$ cat config.mk
export PLATFORM = asap7
export DESIGN_NAME = ascon_absorb
export DESIGN_NICKNAME = d
export VERILOG_FILES = /design/src/rtl/ascon_pkg.sv /design/src/rtl/ascon_round.sv /design/src/rtl/ascon_absorb.sv
export SDC_FILE = /design/constraint.sdc
export NUM_CORES = 2
export LEC_CHECK = 0
export ABC_AREA = 1
export ABC_CLOCK_PERIOD_IN_PS = 300
export BUFFER_PORTS_ARGS = -buffer_cell BUFx2_ASAP7_75t_R
export CORE_MARGIN = 1
export CORE_UTILIZATION = 45
export CORNER = BC
export CTS_CLUSTER_DIAMETER = 5
export DETAILED_ROUTE_END_ITERATION = 6
export HOLD_SLACK_MARGIN = 3.0
export PLACE_DENSITY = 0.66
export SYNTH_ARGS = -nofsm -noshare
export SYNTH_HDL_FRONTEND = slang
export SYNTH_HIERARCHICAL = 1
export SYNTH_MINIMUM_KEEP_SIZE = 0
export SYNTH_SLANG_ARGS = --single-unit
$ cat constraint.sdc
# times in ps, capacitances in fF
create_clock -name clk_i -period 300 [get_ports clk_i]
set_input_delay 0 -clock clk_i [delete_from_list [all_inputs] [get_ports clk_i]]
set_output_delay 0 -clock clk_i [all_outputs]
set_load 1 [all_outputs]
$ cat src/rtl/ascon_pkg.sv
// Shared ASCON types and constants for the init, absorb and finalization stages.
package ascon_pkg;

  typedef logic [4:0][63:0] ascon_state_t;

  localparam int unsigned NUM_ROUNDS = 12;

  localparam logic [7:0] ROUND_CONST [12] = '{
    8'hF0, 8'hE1, 8'hD2, 8'hC3, 8'hB4, 8'hA5,
    8'h96, 8'h87, 8'h78, 8'h69, 8'h5A, 8'h4B
  };

  typedef enum logic {
    BlkAd = 1'b0,
    BlkPt = 1'b1
  } blk_kind_e;

  typedef enum logic [2:0] {
    StIdle,
    StAdWait,
    StPermute,
    StPtWait,
    StDone
  } absorb_state_e;

  function automatic logic [63:0] ror64(input logic [63:0] x, input int unsigned n);
    return (x >> n) | (x << (64 - n));
  endfunction

endpackage

$ cat src/rtl/ascon_round.sv
// One combinational ASCON permutation round: constant addition, bit-sliced S-box, linear layer.
module ascon_round
  import ascon_pkg::*;
(
  input  ascon_state_t state_i,
  input  logic [3:0]   rnd_i,
  output ascon_state_t state_o
);

  logic [63:0] x0, x1, x2, x3, x4;
  logic [63:0] t0, t1, t2, t3, t4;

  always_comb begin
    x0 = state_i[0];
    x1 = state_i[1];
    x2 = state_i[2] ^ {56'h0, ROUND_CONST[rnd_i]};
    x3 = state_i[3];
    x4 = state_i[4];

    x0 = x0 ^ x4;
    x4 = x4 ^ x3;
    x2 = x2 ^ x1;
    t0 = ~x0 & x1;
    t1 = ~x1 & x2;
    t2 = ~x2 & x3;
    t3 = ~x3 & x4;
    t4 = ~x4 & x0;
    x0 = x0 ^ t1;
    x1 = x1 ^ t2;
    x2 = x2 ^ t3;
    x3 = x3 ^ t4;
    x4 = x4 ^ t0;
    x1 = x1 ^ x0;
    x0 = x0 ^ x4;
    x3 = x3 ^ x2;
    x2 = ~x2;

    state_o[0] = x0 ^ ror64(x0, 19) ^ ror64(x0, 28);
    state_o[1] = x1 ^ ror64(x1, 61) ^ ror64(x1, 39);
    state_o[2] = x2 ^ ror64(x2, 1)  ^ ror64(x2, 6);
    state_o[3] = x3 ^ ror64(x3, 10) ^ ror64(x3, 17);
    state_o[4] = x4 ^ ror64(x4, 7)  ^ ror64(x4, 41);
  end

endmodule

$ cat src/rtl/ascon_absorb.sv
// ASCON absorb stage: AD absorption, domain separation and PT->CT encryption with p^b between
// blocks. Define ASCON_UNROLL2_EN to run two rounds per cycle (ROUNDS_B must then be even).
module ascon_absorb
  import ascon_pkg::*;
#(
  parameter int unsigned ROUNDS_B = 6
) (
  input  logic         clk_i,
  input  logic         rst_i,
  input  logic         state_valid_i,
  output logic         state_ready_o,
  input  ascon_state_t state_i,
  input  logic         blk_valid_i,
  output logic         blk_ready_o,
  input  logic [63:0]  blk_data_i,
  input  logic         blk_is_pt_i,
  input  logic         blk_last_i,
  output logic         ct_valid_o,
  input  logic         ct_ready_i,
  output logic [63:0]  ct_data_o,
  output logic         done_o,
  output ascon_state_t state_o
);

  if (ROUNDS_B == 0 || ROUNDS_B > NUM_ROUNDS) begin : g_bad_rounds
    $error("ROUNDS_B must lie in 1..12");
  end

  localparam logic [3:0] RndFirst = 4'(NUM_ROUNDS - ROUNDS_B);
`ifdef ASCON_UNROLL2_EN
  localparam logic [3:0] RndStep = 4'd2;
  if (ROUNDS_B % 2 != 0) begin : g_odd_rounds
    $error("ROUNDS_B must be even when two rounds run per cycle");
  end
`else
  localparam logic [3:0] RndStep = 4'd1;
`endif
  localparam logic [3:0] RndLast = 4'(NUM_ROUNDS - RndStep);

  absorb_state_e fsm_q, fsm_d;
  ascon_state_t  state_q, state_d;
  logic [3:0]    rnd_q, rnd_d;
  logic          sep_pending_q, sep_pending_d;
  logic          phase_pt_q, phase_pt_d;
  logic          fin_pending_q, fin_pending_d;
  logic [63:0]   ct_data_q, ct_data_d;
  logic          ct_valid_q, ct_valid_d;

  ascon_state_t  rnd0_out, perm_out;
  ascon_state_t  pt_base;
  logic [63:0]   pt_ct;
  logic          pt_accept;

  ascon_round u_round0 (
    .state_i (state_q),
    .rnd_i   (rnd_q),
    .state_o (rnd0_out)
  );

`ifdef ASCON_UNROLL2_EN
  logic [3:0] rnd_hi;
  assign rnd_hi = rnd_q + 4'd1;

  ascon_round u_round1 (
    .state_i (rnd0_out),
    .rnd_i   (rnd_hi),
    .state_o (perm_out)
  );
`else
  assign perm_out = rnd0_out;
`endif

  assign pt_ct = pt_base[0] ^ blk_data_i;

  always_comb begin
    fsm_d         = fsm_q;
    state_d       = state_q;
    rnd_d         = rnd_q;
    sep_pending_d = sep_pending_q;
    phase_pt_d    = phase_pt_q;
    fin_pending_d = fin_pending_q;
    ct_data_d     = ct_data_q;
    ct_valid_d    = ct_valid_q;
    state_ready_o = 1'b0;
    blk_ready_o   = 1'b0;
    done_o        = 1'b0;
    pt_accept     = 1'b0;
    pt_base       = state_q;

    // CT drains independently of the FSM, so permutation overlaps consumer backpressure.
    if (ct_valid_q && ct_ready_i) begin
      ct_valid_d = 1'b0;
    end

    unique case (fsm_q)
      StIdle, StDone: begin
        state_ready_o = 1'b1;
        done_o        = (fsm_q == StDone);
        if (state_valid_i) begin
          state_d       = state_i;
          rnd_d         = RndFirst;
          sep_pending_d = 1'b0;
          phase_pt_d    = 1'b0;
          fin_pending_d = 1'b0;
          fsm_d         = StAdWait;
        end
      end

      StAdWait: begin
        blk_ready_o = 1'b1;
        if (blk_valid_i) begin
          if (blk_kind_e'(blk_is_pt_i) == BlkPt) begin
            // No AD at all: domain separation folds into this PT block's cycle.
            pt_accept  = 1'b1;
            pt_base[4] = state_q[4] ^ 64'd1;
          end else begin
            state_d[0]    = state_q[0] ^ blk_data_i;
            sep_pending_d = blk_last_i;
            phase_pt_d    = 1'b0;
            rnd_d         = RndFirst;
            fsm_d         = StPermute;
          end
        end
      end

      StPermute: begin
        state_d = perm_out;
        rnd_d   = rnd_q + RndStep;
        if (rnd_q == RndLast) begin
          rnd_d = RndFirst;
          if (sep_pending_q) begin
            state_d[4]    = perm_out[4] ^ 64'd1;
            sep_pending_d = 1'b0;
            phase_pt_d    = 1'b1;
            fsm_d         = StPtWait;
          end else begin
            fsm_d = phase_pt_q ? StPtWait : StAdWait;
          end
        end
      end

      StPtWait: begin
        if (fin_pending_q) begin
          if (!ct_valid_q || ct_ready_i) begin
            fin_pending_d = 1'b0;
            fsm_d         = StDone;
          end
        end else begin
          blk_ready_o = (blk_kind_e'(blk_is_pt_i) == BlkPt) && !(ct_valid_q && !ct_ready_i);
          pt_accept   = blk_valid_i && blk_ready_o;
        end
      end

      default: fsm_d = StIdle;
    endcase

    if (pt_accept) begin
      state_d    = pt_base;
      state_d[0] = pt_ct;
      ct_data_d  = pt_ct;
      ct_valid_d = 1'b1;
      phase_pt_d = 1'b1;
      if (blk_last_i) begin
        fin_pending_d = 1'b1;
        fsm_d         = StPtWait;
      end else begin
        rnd_d = RndFirst;
        fsm_d = StPermute;
      end
    end
  end

  always_ff @(posedge clk_i) begin
    if (rst_i) begin
      fsm_q         <= StIdle;
      state_q       <= '0;
      rnd_q         <= '0;
      sep_pending_q <= 1'b0;
      phase_pt_q    <= 1'b0;
      fin_pending_q <= 1'b0;
      ct_data_q     <= '0;
      ct_valid_q    <= 1'b0;
    end else begin
      fsm_q         <= fsm_d;
      state_q       <= state_d;
      rnd_q         <= rnd_d;
      sep_pending_q <= sep_pending_d;
      phase_pt_q    <= phase_pt_d;
      fin_pending_q <= fin_pending_d;
      ct_data_q     <= ct_data_d;
      ct_valid_q    <= ct_valid_d;
    end
  end

  assign ct_valid_o = ct_valid_q;
  assign ct_data_o  = ct_data_q;
  assign state_o    = state_q;

endmodule

==> out/results.md <==
| Metric | Reported | Unit |
|---|---|---|
| H-tree depth | 3 | - |
| Fraction of synthesized cell area taken by the top area cell type | 0.189 | - |
| Count of endpoints failing setup in the final report | 1 | - |
| Die extent in x | 39.2 | µm |
| Max-cap violations | 0 | - |
| CP delay by family, top | XOR/XNOR gates | - |
| Effective utilization at floorplan | 0.454 | - |
| Proportion of synthesized chip area in sequential cells | 0.185 | - |
| Routed wirelength normalized by instance count | 3.08 | µm |
| Most used standard cell by instance count after synthesis | NOR2x1 | - |
| Number of different library cells in the post-synthesis netlist | 32 | - |
| Largest incremental delay on the critical path | 53 | ps |
| Count of boundary I/O pins | 779 | - |
| Input/output buffers | 778 | - |
| Sum of negative setup slack | -0.564 | ps |
| ANT nets after route | 0 | - |
| Violation count after the first detailed-routing iteration | 871 | - |
| Clock insertion delay at the later pin of the skew report | 89 | ps |
| Die Footprint | 1540 | µm² |
| Maximum number of pins on one net before global-route repair | 67 | - |
| Count of mapped cells out of synthesis | 5289 | - |
| Final worst-path cycle share | 1.00 | - |
| Synthesized Nets | 5680 | - |
| Overall via count from detail_route | 61700 | - |
| Synthesized flop and latch total | 395 | - |
| Post-layout util | 0.643 | - |
| TritonCTS clock tree | done | - |
| Worst Setup Slack post-DPL | -0.693 | ps |
| Achievable Freq | 3330 | MHz |
| Largest cells by area after synthesis | XOR2x2, DFFHQNx1, NOR2x1 | - |
| Post-Synthesis Cell Area | 624 | µm² |
| Critical Path Sink Type | flip-flop | - |
| Cell Chain, Critical Path | INVx3 -> XOR2x1 -> XOR2x2 -> OAI21x1 -> NAND2x2 -> XOR2x2 -> XNOR2x2 -> NAND2x1 -> OAI21x1 -> NAND2x1 -> NAND2x1 -> NOR2x1 -> NOR2x1 | - |
| Diode insertion count for antenna repair | 0 | - |
| Wire length of the first global-routing pass | 34100 | µm |
| Kind of critical path | reg -> reg | - |
| Critical Path Most Common Cell | NAND2x1 | - |
| Detailed placement HPWL | 21100 | µm |
| Worst-case headroom to the max-slew limit | 0.492 | - |
| Congestion Overflow GR | 0 | - |
| Most used DFF post-synth | DFFHQNx1 | - |
| Global routing usage summed across all routing layers | 0.192 | - |
| Launching element type of the critical path | flip-flop | - |
| Synthesized area per cell | 0.118 | µm² |
| Fraction of synthesis flops using an asynchronous set or reset pin | 0 | - |
| Post-CTS clock slew at the launch and capture registers of the worst setup and hold paths | 8 | ps |
| Highest-delay cell along the critical path | DFFHQNx2 | - |
| Buffers plus inverters on the worst setup path | 1 | - |
| First-pass DRT Iterations | 4 | - |
| Leading post-synthesis cells by instance count | NOR2x1, XOR2x2, INVx1 | - |
| Area growth syn-to-layout | 41.7 | % |
| Placeable Area | 1370 | µm² |
| Slew at the pin closest to its max-slew limit | 163 | ps |
| Largest driver fanout on the critical path | 6 | - |
| Nets@finish | 8528 | - |
| Vert. Die Dim | 39.2 | µm |
| Data required time at the worst endpoint | 373 | ps |
| Routability Congestion | 0.712 | - |
| Endpoint arrival time on the critical path | 374 | ps |
| Post-detailed-routing wire length | 26400 | µm |
| Outcome | finished with violations | - |
| Slew Limit Fails | 0 | - |
| Maximum clock insertion buffer count | 3 | - |
| Rows | 137 | - |
| Fraction of final layout cells with drive strength greater than 1 | 0.614 | - |
| Maximum clock skew at final layout | 13.9 | ps |
| Number of vias per cell after detailed routing | 7.21 | - |
| Hold Vio Cnt, Final | 0 | - |
| Number of sinks on the clock net | 395 | - |
| Worst Hold Class | in -> reg | - |
| Number of warnings issued by yosys | 33 | - |
| DRC viols | 0 | - |
| Setup ws final | -0.564 | ps |
| Library cell occupying the most area in the post-synthesis netlist | XOR2x2 | - |
| Fin crit period | 301 | ps |
| Number of buffers added by the clock tree synthesis step | 88 | - |
| Clock tree root driver cell | BUFx8 | - |
| Violated checks | setup timing | - |
| Number of global-route vias before repair | 50700 | - |
==> layout make-up <==
class,count,area (µm²)
clock buffers,131,37.4
flip-flops and latches,395,115
well taps,343,10.0
inverters,737,33.7
clock inverters,33,4.99
repair buffers,2984,225
fillers,6833,490
multi-input cells,3931,457
==> repair_timing <==
item,4_1_cts,5_1_grt
hold endpoints to repair,395,195
hold buffers,1331,564
setup endpoints to repair,2,185
resized for setup,3,74
setup buffers,0,14
pin swaps,0,9
==> flip-flops by register name (all words and copies together) (netlist names) <==
name           cells
rnd_q              4
fin_pending_q      1
ct_data_o         64
ct_valid_o         1
fsm_q              3
state_o          320
phase_pt_q         1
sep_pending_q      1
==> placed cells by master, fill, tap and decap left out, types with 125 or more instances in the layout <==
cell type / instances
INVx1: 647
AO21x1: 324
DFFHQNx1: 392
OAI21x1: 267
BUFx3: 260
AOI21x1: 125
NOR2x1: 734
NAND2x1: 524
XNOR2x2: 389
OA21x2: 577
BUFx2: 2677
XOR2x2: 734
==> per-stage QoR <==
stage / hold slack (ps) / area [µm²] / instances
floorplan: 14.3 / 624 / 5289
global placement: 32.2 / 701 / 6481
detailed placement: 32.2 / 701 / 6481
CTS: -47.1 / 840 / 7976
global route: 2.21 / 884 / 8554
finish: 5.40 / 884 / 8554
==> cells by family (layout without fill, tap and decap cells) <==
logic type / Yosys count / after routing / share of synthesized area
xor+xnor: 1204 / 1204 / 0.311
compound gates: 1297 / 1297 / 0.214
simple gates: 1430 / 1430 / 0.206
flops: 395 / 395 / 0.185
buf+inv: 963 / 3885 / 0.0834
==> final timing paths <==
kind,start,end,slack [ps],depth (start not counted)
setup / recovery,state_o[58]$_SDFFE_PP0P_,state_o[39]$_SDFFE_PP0P_,-0.6,13
hold / removal,blk_data_i[4],state_o[4]$_SDFFE_PP0P_,5,10
setup reg to reg,state_o[58]$_SDFFE_PP0P_,state_o[39]$_SDFFE_PP0P_,-0.6,13
hold reg to reg,phase_pt_q$_SDFFE_PP0P_,phase_pt_q$_SDFFE_PP0P_,36,1
==> per-layer routing <==
metal,vias up,track usage,routed length [µm]
M4,965,0.100,4950
M2,33000,0.412,8020
M5,46,0.0663,1430
M1,21900,-,-
M3,5788,0.361,11800
M7,-,0,23
M6,4,0.00624,121
==> worst min-delay path: stages <==
cell	delay, ps
BUFx2	10
BUFx2	13
BUFx2	13
XNOR2x2	19
NAND2x1	10
OAI21x1	6
NOR2x1	7
OAI21x1	7
NOR2x1	6
NOR2x1	6
Power is not shown: default switching activity piles up to over one toggle a cycle in this logic, so the estimate is an artifact.
